**config.mk**
```make
export PLATFORM = ihp-sg13g2
export DESIGN_NAME = program_counter_fetch
export DESIGN_NICKNAME = d
export VERILOG_FILES = /design/src/rtl/program_counter_fetch.sv
export SDC_FILE = /design/constraint.sdc
export NUM_CORES = 1
export LEC_CHECK = 0
export BUFFER_PORTS_ARGS = -buffer_cell sg13g2_buf_2
export CAP_MARGIN = 20
export CORE_ASPECT_RATIO = 0.8
export CORE_MARGIN = 25
export CORE_UTILIZATION = 55
export CTS_BUF_LIST = sg13g2_buf_4
export DETAILED_ROUTE_END_ITERATION = 7
export PLACE_DENSITY = 0.91
export SYNTH_ARGS = -nofsm -noshare
export SYNTH_HDL_FRONTEND = slang
export SYNTH_SLANG_ARGS = --single-unit
```
**constraint.sdc**
```tcl
create_clock -name clk -period 2.25 [get_ports clk]
set_input_delay 0.45 -clock clk [delete_from_list [all_inputs] [get_ports clk]]
set_output_delay 0.45 -clock clk [all_outputs]
set_load 0.01 [all_outputs]
```
**src/rtl/program_counter_fetch.sv**
```systemverilog
// Program counter and instruction-fetch sequencer: issues req/ack fetches to
// instruction memory, delivers instructions to decode and squashes wrong-path fetches on jumps.
module program_counter_fetch #(
  parameter int                    ADDR_WIDTH   = 16,
  parameter logic [ADDR_WIDTH-1:0] RESET_VECTOR = '0
) (
  input  logic                  clk,
  input  logic                  rst_n,
  input  logic                  stall,
  input  logic                  jump_valid,
  input  logic [ADDR_WIDTH-1:0] jump_offset,
  output logic                  fetch_req,
  output logic [ADDR_WIDTH-1:0] fetch_addr,
  input  logic                  fetch_ack,
  input  logic [ADDR_WIDTH-1:0] fetch_data,
  output logic                  instr_valid,
  output logic [ADDR_WIDTH-1:0] instr_out,
  output logic [ADDR_WIDTH-1:0] pc_out
);

  typedef enum logic [1:0] {IDLE, FETCH, HOLD} state_t;

  state_t                state, state_nxt;
  logic [ADDR_WIDTH-1:0] pc, pc_nxt;
  logic [ADDR_WIDTH-1:0] last_pc, last_pc_nxt;
  logic [ADDR_WIDTH-1:0] pending_target, pending_target_nxt;
  logic                  pending_jump, pending_jump_nxt;
  logic                  instr_valid_nxt;
  logic [ADDR_WIDTH-1:0] instr_nxt;
  logic [ADDR_WIDTH-1:0] target;

  // Jumps are relative to the last delivered instruction, not the fetch address.
  assign target     = last_pc + jump_offset;
  assign fetch_addr = pc;
  assign pc_out     = last_pc;

  always_ff @(posedge clk or negedge rst_n) begin
    if (!rst_n) begin
      state          <= IDLE;
      pc             <= RESET_VECTOR;
      last_pc        <= RESET_VECTOR;
      pending_jump   <= 1'b0;
      pending_target <= '0;
      instr_valid    <= 1'b0;
      instr_out      <= '0;
    end else begin
      state          <= state_nxt;
      pc             <= pc_nxt;
      last_pc        <= last_pc_nxt;
      pending_jump   <= pending_jump_nxt;
      pending_target <= pending_target_nxt;
      instr_valid    <= instr_valid_nxt;
      instr_out      <= instr_nxt;
    end
  end

  always_comb begin
    state_nxt          = state;
    pc_nxt             = pc;
    last_pc_nxt        = last_pc;
    pending_jump_nxt   = pending_jump;
    pending_target_nxt = pending_target;
    instr_valid_nxt    = 1'b0;
    instr_nxt          = instr_out;
    fetch_req          = 1'b0;
    unique case (state)
      IDLE: state_nxt = stall ? HOLD : FETCH;
      FETCH: begin
        fetch_req = 1'b1;
        if (fetch_ack) begin
          state_nxt        = stall ? HOLD : FETCH;
          pending_jump_nxt = 1'b0;
          // A jump arriving with the ack beats any jump remembered earlier.
          if (jump_valid) begin
            pc_nxt = target;
          end else if (pending_jump) begin
            pc_nxt = pending_target;
          end else begin
            instr_valid_nxt = 1'b1;
            instr_nxt       = fetch_data;
            last_pc_nxt     = pc;
            pc_nxt          = pc + ADDR_WIDTH'(1);
          end
        end else if (jump_valid) begin
          pending_jump_nxt   = 1'b1;
          pending_target_nxt = target;
        end
      end
      HOLD: begin
        if (jump_valid) pc_nxt = target;
        if (!stall) state_nxt = FETCH;
      end
      default: state_nxt = IDLE;
    endcase
  end

endmodule

```
==> qor.yml, run 1 <==
yosys:
  synth_nets: 487
  syn_area_sq_um: 7300
  seq_area_frac_synth: 0.456
  yosys.area_share.simple: 0.184
  synth_area_leaders: "dfrbpq_1 46%, mux2_1 9.2%, o21ai_1 7.2%"
  synthCells: 450
  synth_xor_area_frac: 0.0755
  synth_comb_area_leader: "simple AND/OR/NAND/NOR gates"
  synth_top_area_frac: 0.456
  ys_ff_latch: 68
  synth_compound_area_frac: 0.141
  synthMuxAreaShare: 0.0919
  avgSynthCellArea_sq_um: 16.2
  synthDistinctLibCells: 32
  yosys_warnings: 1
  post-synth-top-area-cell: "dfrbpq_1"
critical_path:
  critPathLaunchType: "register"
  arrival_ns: 2.03
  r2r_start: "fetch_addr[0]"
  path_max_fanout: 8
  reg2reg_depth: 7
  worstSetupPathType: "register to register"
  endpoint_kind: "register"
  cp.required_ns: 2.41
  reg2reg_slack_ns: 0.38
  timing.rr.end: "fetch_addr[15]"
global_routing:
  grt_pass1_vias: 3769
  antenna_found_initial: 0
  grt_max_degree: 17
  overflow: 0
  track_usage: 0.0778
  grt_pass1_wl_mm: 24.3
finish:
  final_cells: 565
  nNetsFinal: 592
  diodes: 0
  drive_above_1_share: 0.198
  fillCellCount: 629
  area_growth_pct: 14.2
cts:
  ctsResizeCount: 0
  cts_buffer_depth: 2
  clk_pin_slew_ns: 0.04
  cts_tree: "done"
  cts_root_buf: "buf_4"
  cts_made_buffers: 17
  numClockSinks: 68
  worstSkewPairLatency_ns: 0.28
  cts_setup_buffers: 0
  cts_hold_buffers: 0
  htreeDepth: 4
route:
  wl_per_cell_um: 27.6
  drt.antenna.violating_nets: 0
  dr_wl_metal3_mm: 7.80
  vias_per_cell: 6.36
  wl_metal2_mm: 7.23
  drt_pre_antenna_iters: 4
  dr_wl_metal4_um: 555
  route.detailed.drc: 0
  routed_wl_mm: 15.6
  drtIter0Drc: 227
  vias: 3592
floorplanning:
  chipHeight_um: 153
  fp.dieW_um: 179
  core-area_sq_um: 12600
  taps: 0
  pin_count: 87
  start_util: 0.580
  dieArea_sq_um: 27400
  row_count: 26
timing:
  worst_pin_slew_ns: 0.390
  finalCriticalPeriod_ns: 1.87
  max-slew-margin-rel: 0.844
  hold_violations: 0
  fmax_mhz: 533
  fin_tns_setup_ns: 0
  finClkSkew_ns: 0.00711
  rsz0062_at_grt: "no"
  drv_fanout: 1
  period_share: 0.833
  slew_viol_final: 0
  setup_violations: 0
  holdWs_ns: 0.283
power_and_ir_drop:
  power_w: 0.00507
  p_per_area_nw_per_um2: 608
  power.leakage_nw: 311
  ir_drop_mv: 13.0
placed_design:
  hpwl_mm: 12.4
  port-buffer-count: 86
  dp_cells: 536
  place.gp.congestion: 0.571
worst_hold_path:
  whs_path_depth: 2
  worstHoldStart: "pending_target[15]"
  min_delay_worst_endpoint: "pending_target[15]"
  worstHoldPathType: "register to register"
status:
  status: "finished, violations left"
  violations: "fanout limit"
job:
  cap_violations: 0
==> kinds of logic after synthesis <==
family          after synthesis
xor+xnor                     38
compound gates              105
mux                          37
simple gates                153
buf+inv                      49
flops                        68
==> critical path: stages (launching register included) <==
cell      delay, ns
dfrbpq_1       0.28
and4_1         0.26
nand4_1        0.38
nor4_2         0.30
nand3_1        0.17
a21o_1         0.14
a221oi_1       0.15
o21ai_1        0.07
==> layout by cell type (no fill, tap or decap), types with 15 or more instances in the layout <==
cell | netlist | final
xnor2_1 | 23 | 23
xor2_1 | 15 | 15
nor2_1 | 25 | 25
o21ai_1 | 58 | 58
buf_1 | 24 | 31
inv_1 | 18 | 30
buf_2 | 3 | 86
dfrbpq_1 | 68 | 68
mux2_1 | 37 | 37
a21oi_1 | 22 | 22
buf_4 | 2 | 17
nand2_1 | 61 | 61
==> routing by layer <==
metal / share of wire / GRT usage
Metal2: 0.46 / 0.169
Metal4: 0.036 / 0.00374
Metal3: 0.50 / 0.141
Metal5: 0.0015 / 0
==> cell type report <==
type	count	area (sq um)	area share
clock inverter	12	65.3	0.00783
clock buffer	17	247	0.0296
timing repair buffer	117	1010	0.120
multi-input combinational	333	3600	0.431
sequential	68	3330	0.399
inverter	18	98.0	0.0117
==> Yosys cell counts <==
| cell | number |
|---|---|
| dfrbpq_1 | 68 |
| nand2_1 | 61 |
| o21ai_1 | 58 |
| mux2_1 | 37 |
| nor2_1 | 25 |
| buf_1 | 24 |
| xnor2_1 | 23 |
| a21oi_1 | 22 |
| inv_1 | 18 |
| xor2_1 | 15 |
| a22oi_1 | 12 |
| nand3_1 | 12 |
| or2_1 | 10 |
| nand2b_1 | 8 |
| a21o_1 | 7 |
| and2_1 | 7 |
| nand4_1 | 7 |
| a221oi_1 | 5 |
| nor2b_1 | 4 |
| buf_2 | 3 |
| nor3_1 | 3 |
| nor3_2 | 3 |
| nor4_2 | 3 |
| and4_1 | 2 |
| buf_4 | 2 |
| buf_8 | 2 |
| nand3b_1 | 2 |
| nor4_1 | 2 |
| or4_1 | 2 |
| a21oi_2 | 1 |
| and3_2 | 1 |
| nor2_2 | 1 |
==> flip-flops by register name, indices dropped and copies added, names as in the netlist <==
signal / count
state: 2
fetch_addr: 16
pc_out: 16
pending_target: 16
instr_out: 16
pending_jump: 1
instr_valid: 1
==> report_power, final <==
| group | internal [W] | switching [W] | total, W |
|---|---|---|---|
| sequential | 0.00238 | 0.000351 | 0.00273 |
| clock | 0.000291 | 0.000306 | 0.000597 |
| combinational | 0.000816 | 0.000924 | 0.00174 |
==> metrics by stage <==
step | worst slack, ns | util | area (sq um)
floorplan | 0.530 | - | 7300
global placement | 0.283 | 0.638 | 8030
detailed placement | 0.162 | 0.638 | 8030
CTS | 0.395 | 0.662 | 8340
global route | 0.246 | 0.662 | 8340
finish | 0.376 | 0.662 | 8340
==> worst max-delay path by stage <==
stage	end	start	cells past startpoint	slack, ns
global route	fetch_addr[15]	fetch_addr[0]	7	0.25
detailed placement	pending_target[9]	jump_offset[0]	10	0.16
CTS	fetch_addr[15]	fetch_addr[0]	7	0.39
floorplan	fetch_addr[9]	jump_offset[0]	10	0.53
finish	fetch_addr[15]	fetch_addr[0]	7	0.38
global placement	pending_target[9]	jump_offset[0]	10	0.28
(Power assumes the default switching activity.)
==> run 2, diff against run 1 <==
--- a/config.mk
+++ b/config.mk
@@ -5,6 +5,7 @@
 export SDC_FILE = /design/constraint.sdc
 export NUM_CORES = 1
 export LEC_CHECK = 0
+export ABC_AREA = 1
 export BUFFER_PORTS_ARGS = -buffer_cell sg13g2_buf_2
 export CAP_MARGIN = 20
 export CORE_ASPECT_RATIO = 0.8
@@ -12,7 +13,7 @@
 export CORE_UTILIZATION = 55
 export CTS_BUF_LIST = sg13g2_buf_4
 export DETAILED_ROUTE_END_ITERATION = 7
-export PLACE_DENSITY = 0.91
+export PLACE_DENSITY = 0.92
 export SYNTH_ARGS = -nofsm -noshare
 export SYNTH_HDL_FRONTEND = slang
 export SYNTH_SLANG_ARGS = --single-unit
==> constraint.sdc (replaced) <==
create_clock -name clk -period 1.9 [get_ports clk]
set_input_delay 0.38 -clock clk [delete_from_list [all_inputs] [get_ports clk]]
set_output_delay 0.38 -clock clk [all_outputs]
set_load 0.01 [all_outputs]
==> qor.yml, run 2 <==
timing:
  hold_violations: 0  # unchanged
  fmax_mhz: 553  # +3.6%
  drv_fanout: 1  # unchanged
  worst_pin_slew_ns: 0.432  # +0.0412 ns
  finClkSkew_ns: 0.00680  # -0.000304 ns
  finalCriticalPeriod_ns: 1.81  # -0.0646 ns
  rsz0062_at_grt: "yes"
  max-slew-margin-rel: 0.828  # -0.0164
  slew_viol_final: 0  # unchanged
  setup_violations: 0  # unchanged
  period_share: 0.953  # +0.119
finish:
  design_area_sq_um: 7990  # -4.2%
  nNetsFinal: 608  # +2.7%
  drive_above_1_share: 0.234  # +0.0358
  final_cells: 581  # +2.8%
  diodes: 0  # unchanged
  area_growth_pct: 21.0
  final_util: 0.694  # +0.0314
  layout_common_cells: "86 x buf_2, 75 x nand2_1, 64 x dfrbpq_1, 54 x buf_1, 49 x inv_1"
  final_common_cell: "buf_2"
global_routing:
  grt_pass1_vias: 3374  # -10%
  overflow: 0  # unchanged
  grt_pass1_wl_mm: 22.0  # -9.4%
  antenna_found_initial: 0  # unchanged
  grt_max_degree: 17  # unchanged
  track_usage: 0.0761  # -0.00171
route:
  vias: 3408  # -5.1%
  dr_wl_metal3_mm: 6.30  # -19%
  dr_wl_metal4_um: 611  # +10%
  drtIter0Drc: 206  # -9.3%
  wl_per_cell_um: 25.3  # -8.4%
  vias_per_cell: 5.87  # -7.7%
  routed_wl_mm: 14.7  # -5.8%
  drt_pre_antenna_iters: 4  # unchanged
  wl_metal2_mm: 7.79  # +7.8%
  route.detailed.drc: 0  # unchanged
  drt.antenna.violating_nets: 0  # unchanged
cts:
  numClockSinks: 68  # unchanged
  worstSkewPairLatency_ns: 0.29  # about the same
  cts_tree: "done"
  cts_hold_buffers: 0  # unchanged
  cts_made_buffers: 17  # unchanged
  htreeDepth: 4  # unchanged
  cts_buffer_depth: 2  # unchanged
  clk_pin_slew_ns: 0.04  # about the same
  cts_root_buf: "buf_4"
yosys:
  avgSynthCellArea_sq_um: 15.5  # -4.7%
  synth_common_cells: "78 x nand2_1, 68 x dfrbpq_1, 47 x a21oi_1"
  synth_area_leaders: "dfrbpq_1 50%, nand2_1 8.6%, a21oi_1 6.5%"
  synth_nets: 464  # -4.7%
  syn_area_sq_um: 6610  # -9.6%
  synth_top_area_frac: 0.504  # +0.0482
  post-synth-top-area-cell: "dfrbpq_1"
  synth_most_common_cell: "nand2_1"
  seq_area_frac_synth: 0.504  # +0.0482
  ys_ff_latch: 68  # unchanged
  synth-main-ff-cell: "dfrbpq_1"
  synthCells: 427  # -5.1%
  yosys_warnings: 1  # unchanged
  synthDistinctLibCells: 25  # -22%
critical_path:
  path_cells: "nand2_2 -> nor2_2 -> nand2_2 -> nor2_2 -> nand2_2 -> nor2_2 -> inv_2 -> nor2_2 -> nand2_2 -> nor2_2 -> nand2_2 -> nor2_2 -> nand2_2 -> nor2_2 -> nand2_2 -> a21oi_2 -> a221oi_1 -> nor2_1 -> nand2_1 -> nand2_1"
  path_max_fanout: 5  # -3
  endpoint_kind: "register"
  critPathMaxStageDelay_ns: 0.21  # -0.17 ns
  cp.required_ns: 2.07  # -0.34 ns
  critPathSlowestCell: "dfrbpq_2"
  arrival_ns: 1.98  # -0.05 ns
  worstSetupPathType: "register to register"
  critPathLaunchType: "register"
floorplanning:
  core-area_sq_um: 11500  # -8.5%
  dieArea_sq_um: 25500  # -6.7%
  pin_count: 87  # unchanged
  taps: 0  # unchanged
  row_count: 25  # -3.8%
  start_util: 0.573  # -0.00656
  chipHeight_um: 148  # -3.3%
  fp.dieW_um: 173  # -3.5%
power_and_ir_drop:
  power_w: 0.00587  # +16%
  power.leakage_nw: 271  # -13%
  p_per_area_nw_per_um2: 735  # +21%
  ir_drop_mv: 16.2  # +24%
job:
  cap_violations: 0  # unchanged
placed_design:
  dpl_cell_area_sq_um: 7540  # -6.2%
  port-buffer-count: 86  # unchanged
  dp_cells: 535  # -0.19%
  hpwl_mm: 11.5  # -7.1%
  place.gp.congestion: 0.501  # -12%
status:
  status: "finished, violations left"
  violations: "fanout limit"
worst_hold_path:
  worstHoldPathType: "input pin to register"
run 2: worst max-delay path, delay by kind of cell, from the launching register on:
kind	cells	cell delay [ns]
AND/OR/NAND/NOR	17	1.28
flip-flops	1	0.21
AO/OA/AOI/OAI	2	0.15
buffers and inverters	1	0.05
run 2: cell families after synthesis:
family | share of synthesized area
muxes | 0.0577
AOI/OAI and AO/OA | 0.116
buffers and inverters | 0.0508
xor gates and xnor gates | 0.0461
and+or+nand+nor | 0.225
DFF | 0.504
run 2: final timing paths:
kind,start,endpoint,slack [ns],depth (start not counted)
min in group asynchronous,rst_n,instr_out[0],0.34,1
min reg2reg,state[0],state[0],0.30,1
max in group asynchronous,rst_n,fetch_addr[9],1.03,3
max reg2reg,fetch_addr[0],fetch_addr[15],0.09,20
min,fetch_ack,pending_jump,0.27,2
max,fetch_addr[0],fetch_addr[15],0.09,20
run 2: report_power, final:
part | internal [W] | switching, W
registers | 0.00283 | 0.000307
logic | 0.000906 | 0.00113
clock network | 0.000344 | 0.000356
run 2: timing repair:
action | in CTS | in global routing
resized for setup | 0 | 8
setup buffers | 0 | 17
endpoints found under the setup margin | 0 | 5
run 2: stage by stage:
stage | worst slack (ns) | setup TNS (ns) | hold WS (ns)
after global placement | 0.0468 | 0 | 0.277
after floorplan | 0.215 | 0 | 0.264
after global routing | -0.0653 | -0.190 | 0.239
after detailed placement | -0.0607 | -0.145 | 0.287
final | 0.0902 | 0 | 0.271
after CTS | 0.0609 | 0 | 0.250
run 2: metal layers:
layer   vias to the layer above  share of wire  track usage
Metal1                     1751              -            -
Metal2                     1532           0.53        0.194
Metal3                      123           0.43        0.117
Metal4                        2          0.042      0.00141
Metal5                        -        0.00048            0
run 2: cell type report:
class,count,area (sq um)
Fill cell,546,3530
Timing Repair Buffer,140,1170
Sequential cell,68,3340
Inverter,39,216
Multi-Input combinational cell,305,2960
Clock inverter,12,65.3
Clock buffer,17,247
==> run 3, diff against run 2 <==
--- a/config.mk
+++ b/config.mk
@@ -8,7 +8,7 @@
 export ABC_AREA = 1
 export BUFFER_PORTS_ARGS = -buffer_cell sg13g2_buf_2
 export CAP_MARGIN = 20
-export CORE_ASPECT_RATIO = 0.8
+export CORE_ASPECT_RATIO = 1.5
 export CORE_MARGIN = 25
 export CORE_UTILIZATION = 55
 export CTS_BUF_LIST = sg13g2_buf_4
==> qor.yml, run 3 (synthesis results as in run 2) <==
critical_path:
  endpoint_kind: "register"
  arrival_ns: 1.91  # -0.07 ns
  r2r_start: "fetch_addr[1]"
  critPathLaunchType: "register"
  cp.required_ns: 2.06  # about the same
  reg2reg_depth: 20  # unchanged
  reg2reg_slack_ns: 0.16  # +0.07 ns
  timing.rr.end: "fetch_addr[14]"
  path_max_fanout: 4  # -1
  worstSetupPathType: "register to register"
finish:
  final_common_cell: "buf_2"
  area_growth_pct: 20.7
  drive_above_1_share: 0.243  # +0.00940
  nNetsFinal: 602  # -0.99%
  diodes: 0  # unchanged
  design_area_sq_um: 7970  # -0.30%
  fillCellCount: 574  # +5.1%
  layout_common_cells: "90 x buf_2, 76 x nand2_1, 64 x dfrbpq_1, 49 x inv_1, 46 x a21oi_1"
cts:
  worstSkewPairLatency_ns: 0.28  # about the same
  cts_buffer_depth: 2  # unchanged
  cts_made_buffers: 17  # unchanged
  cts_hold_buffers: 0  # unchanged
  htreeDepth: 4  # unchanged
  numClockSinks: 68  # unchanged
  cts_tree: "done"
  clk_pin_slew_ns: 0.04  # about the same
  cts_root_buf: "buf_4"
timing:
  max-slew-margin-rel: 0.851  # +0.0233
  fmax_mhz: 574  # +3.8%
  holdWs_ns: 0.273  # +0.00147 ns
  worst_pin_slew_ns: 0.373  # -0.0585 ns
  setup_violations: 0  # unchanged
  drv_fanout: 1  # unchanged
  slew_viol_final: 0  # unchanged
  hold_violations: 0  # unchanged
  finalCriticalPeriod_ns: 1.74  # -0.0671 ns
  rsz0062_at_grt: "yes"
  period_share: 0.917  # -0.0353
  finClkSkew_ns: 0.00523  # -0.00157 ns
power_and_ir_drop:
  ir_drop_mv: 5.83  # -64%
  switching_power_w: 0.00174  # -2.6%
  internal_power_w: 0.00407  # -0.38%
  p_seq_frac: 0.539  # +0.004
  p_per_area_nw_per_um2: 729  # -0.76%
  p_clk_frac: 0.118  # about the same
  p_sw_frac: 0.300  # -0.00474
  power.leakage_nw: 286  # +5.8%
  combPwrFrac: 0.343  # -0.003
route:
  vias: 3388  # -0.59%
  drtIter0Drc: 215  # +4.4%
  wl_per_cell_um: 24.3  # -4.0%
  drt.antenna.violating_nets: 0  # unchanged
  drt_pre_antenna_iters: 4  # unchanged
  routed_wl_mm: 14.0  # -5.0%
  route.detailed.drc: 0  # unchanged
  vias_per_cell: 5.89  # +0.45%
floorplanning:
  core-area_sq_um: 11700  # +2.0%
  fp.dieW_um: 139  # -19%
  dieArea_sq_um: 25700  # +0.62%
  start_util: 0.562  # -0.0111
  pin_count: 87  # unchanged
  taps: 0  # unchanged
  row_count: 35  # +40%
  chipHeight_um: 184  # +24%
placed_design:
  place.gp.congestion: 0.541  # +8.2%
  dpl_cell_area_sq_um: 7570  # +0.51%
  hpwl_mm: 11.3  # -1.9%
  port-buffer-count: 86  # unchanged
global_routing:
  grt_pass1_wl_mm: 21.5  # -2.5%
  overflow: 0  # unchanged
  grt_pass1_vias: 3193  # -5.4%
  grt_max_degree: 17  # unchanged
  track_usage: 0.0757  # -0.000410
  antenna_found_initial: 0  # unchanged
status:
  status: "finished, violations left"
  violations: "fanout limit"
worst_hold_path:
  min_delay_worst_endpoint: "state[1]"
  worstHoldPathType: "input pin to register"
  worstHoldStart: "stall"
  whs_path_depth: 3  # +1
job:
  cap_violations: 0  # unchanged
[run 3: cell types whose count changed in the layout (fill, tap and decap cells not counted)]
cell	change
buf_8	+1
buf_1	-11
nand2_2	-1
nand2_1	+1
buf_2	+4
[run 3: timing repair]
| item | 4_1_cts | 5_1_grt |
|---|---|---|
| gates resized for setup | 0 | 7 |
| setup buffers | 0 | 9 |
| setup endpoints to repair | 0 | 7 |
[run 3: worst max path at each step]
stage / start / to / slack (ns) / cells past startpoint
after floorplan: jump_offset[0] / fetch_addr[14] / 0.22 / 21
after global placement: jump_offset[0] / fetch_addr[14] / 0.03 / 22
after detailed placement: jump_offset[0] / pending_target[15] / -0.09 / 22
after CTS: fetch_addr[0] / fetch_addr[15] / 0.03 / 20
after global routing: fetch_addr[0] / fetch_addr[15] / -0.04 / 20
final: fetch_addr[1] / fetch_addr[14] / 0.16 / 20
[run 3: final cells by class]
type	count	area, sq um	share of cell area
Clock buffer	17	247	0.0310
Clock inverter	12	65.3	0.00819
Inverter	39	216	0.0271
Multi-Input combinational cell	305	2950	0.370
Sequential cell	68	3340	0.419
Timing Repair Buffer	134	1150	0.145
[run 3: critical path: stages (launching register included)]
cell and delay [ns]:
dfrbpq_2 0.21, nand2_2 0.07, nor2_2 0.08, nand2_2 0.07, nor2_2 0.08, nand2_2 0.06, nor2_2 0.06, inv_2 0.04
nor2_2 0.07, nand2_2 0.08, nor2_2 0.09, nand2_2 0.07, nor2_2 0.07, nand2_2 0.08, nor2_2 0.11, inv_1 0.07
a21oi_1 0.07, a221oi_1 0.08, nor2_1 0.08, nand2_1 0.06, nand2_1 0.03
[run 3: power by group through the flow]
stage	Clock [W]	Sequential (W)	Combinational (W)
finish	0.000688	0.00313	0.00199
CTS	0.000707	0.00313	0.00198
floorplan	0	0.00319	0.00113
global placement	0	0.00312	0.00189
detailed placement	0	0.00315	0.00196
global route	0.000766	0.00319	0.00222
[run 3: metrics by stage]
stage	TNS (ns)	power [W]	setup WS (ns)	std cells	util
after floorplan	0	0.00432	0.215	427	-
after global placement	0	0.00501	0.0312	537	0.645
after detailed placement	-0.417	0.00511	-0.0909	537	0.645
after CTS	0	0.00582	0.0264	566	0.671
after global routing	-0.0750	0.00617	-0.0434	575	0.678
final	0	0.00581	0.157	575	0.678
[run 3: layer usage]
layer   wire length [um]  vias up  GRT usage
Metal1                 -     1739          -
Metal2              8040     1509      0.218
Metal3              5220      137     0.0992
Metal4               694        3   0.000179
Metal5                14        -          0
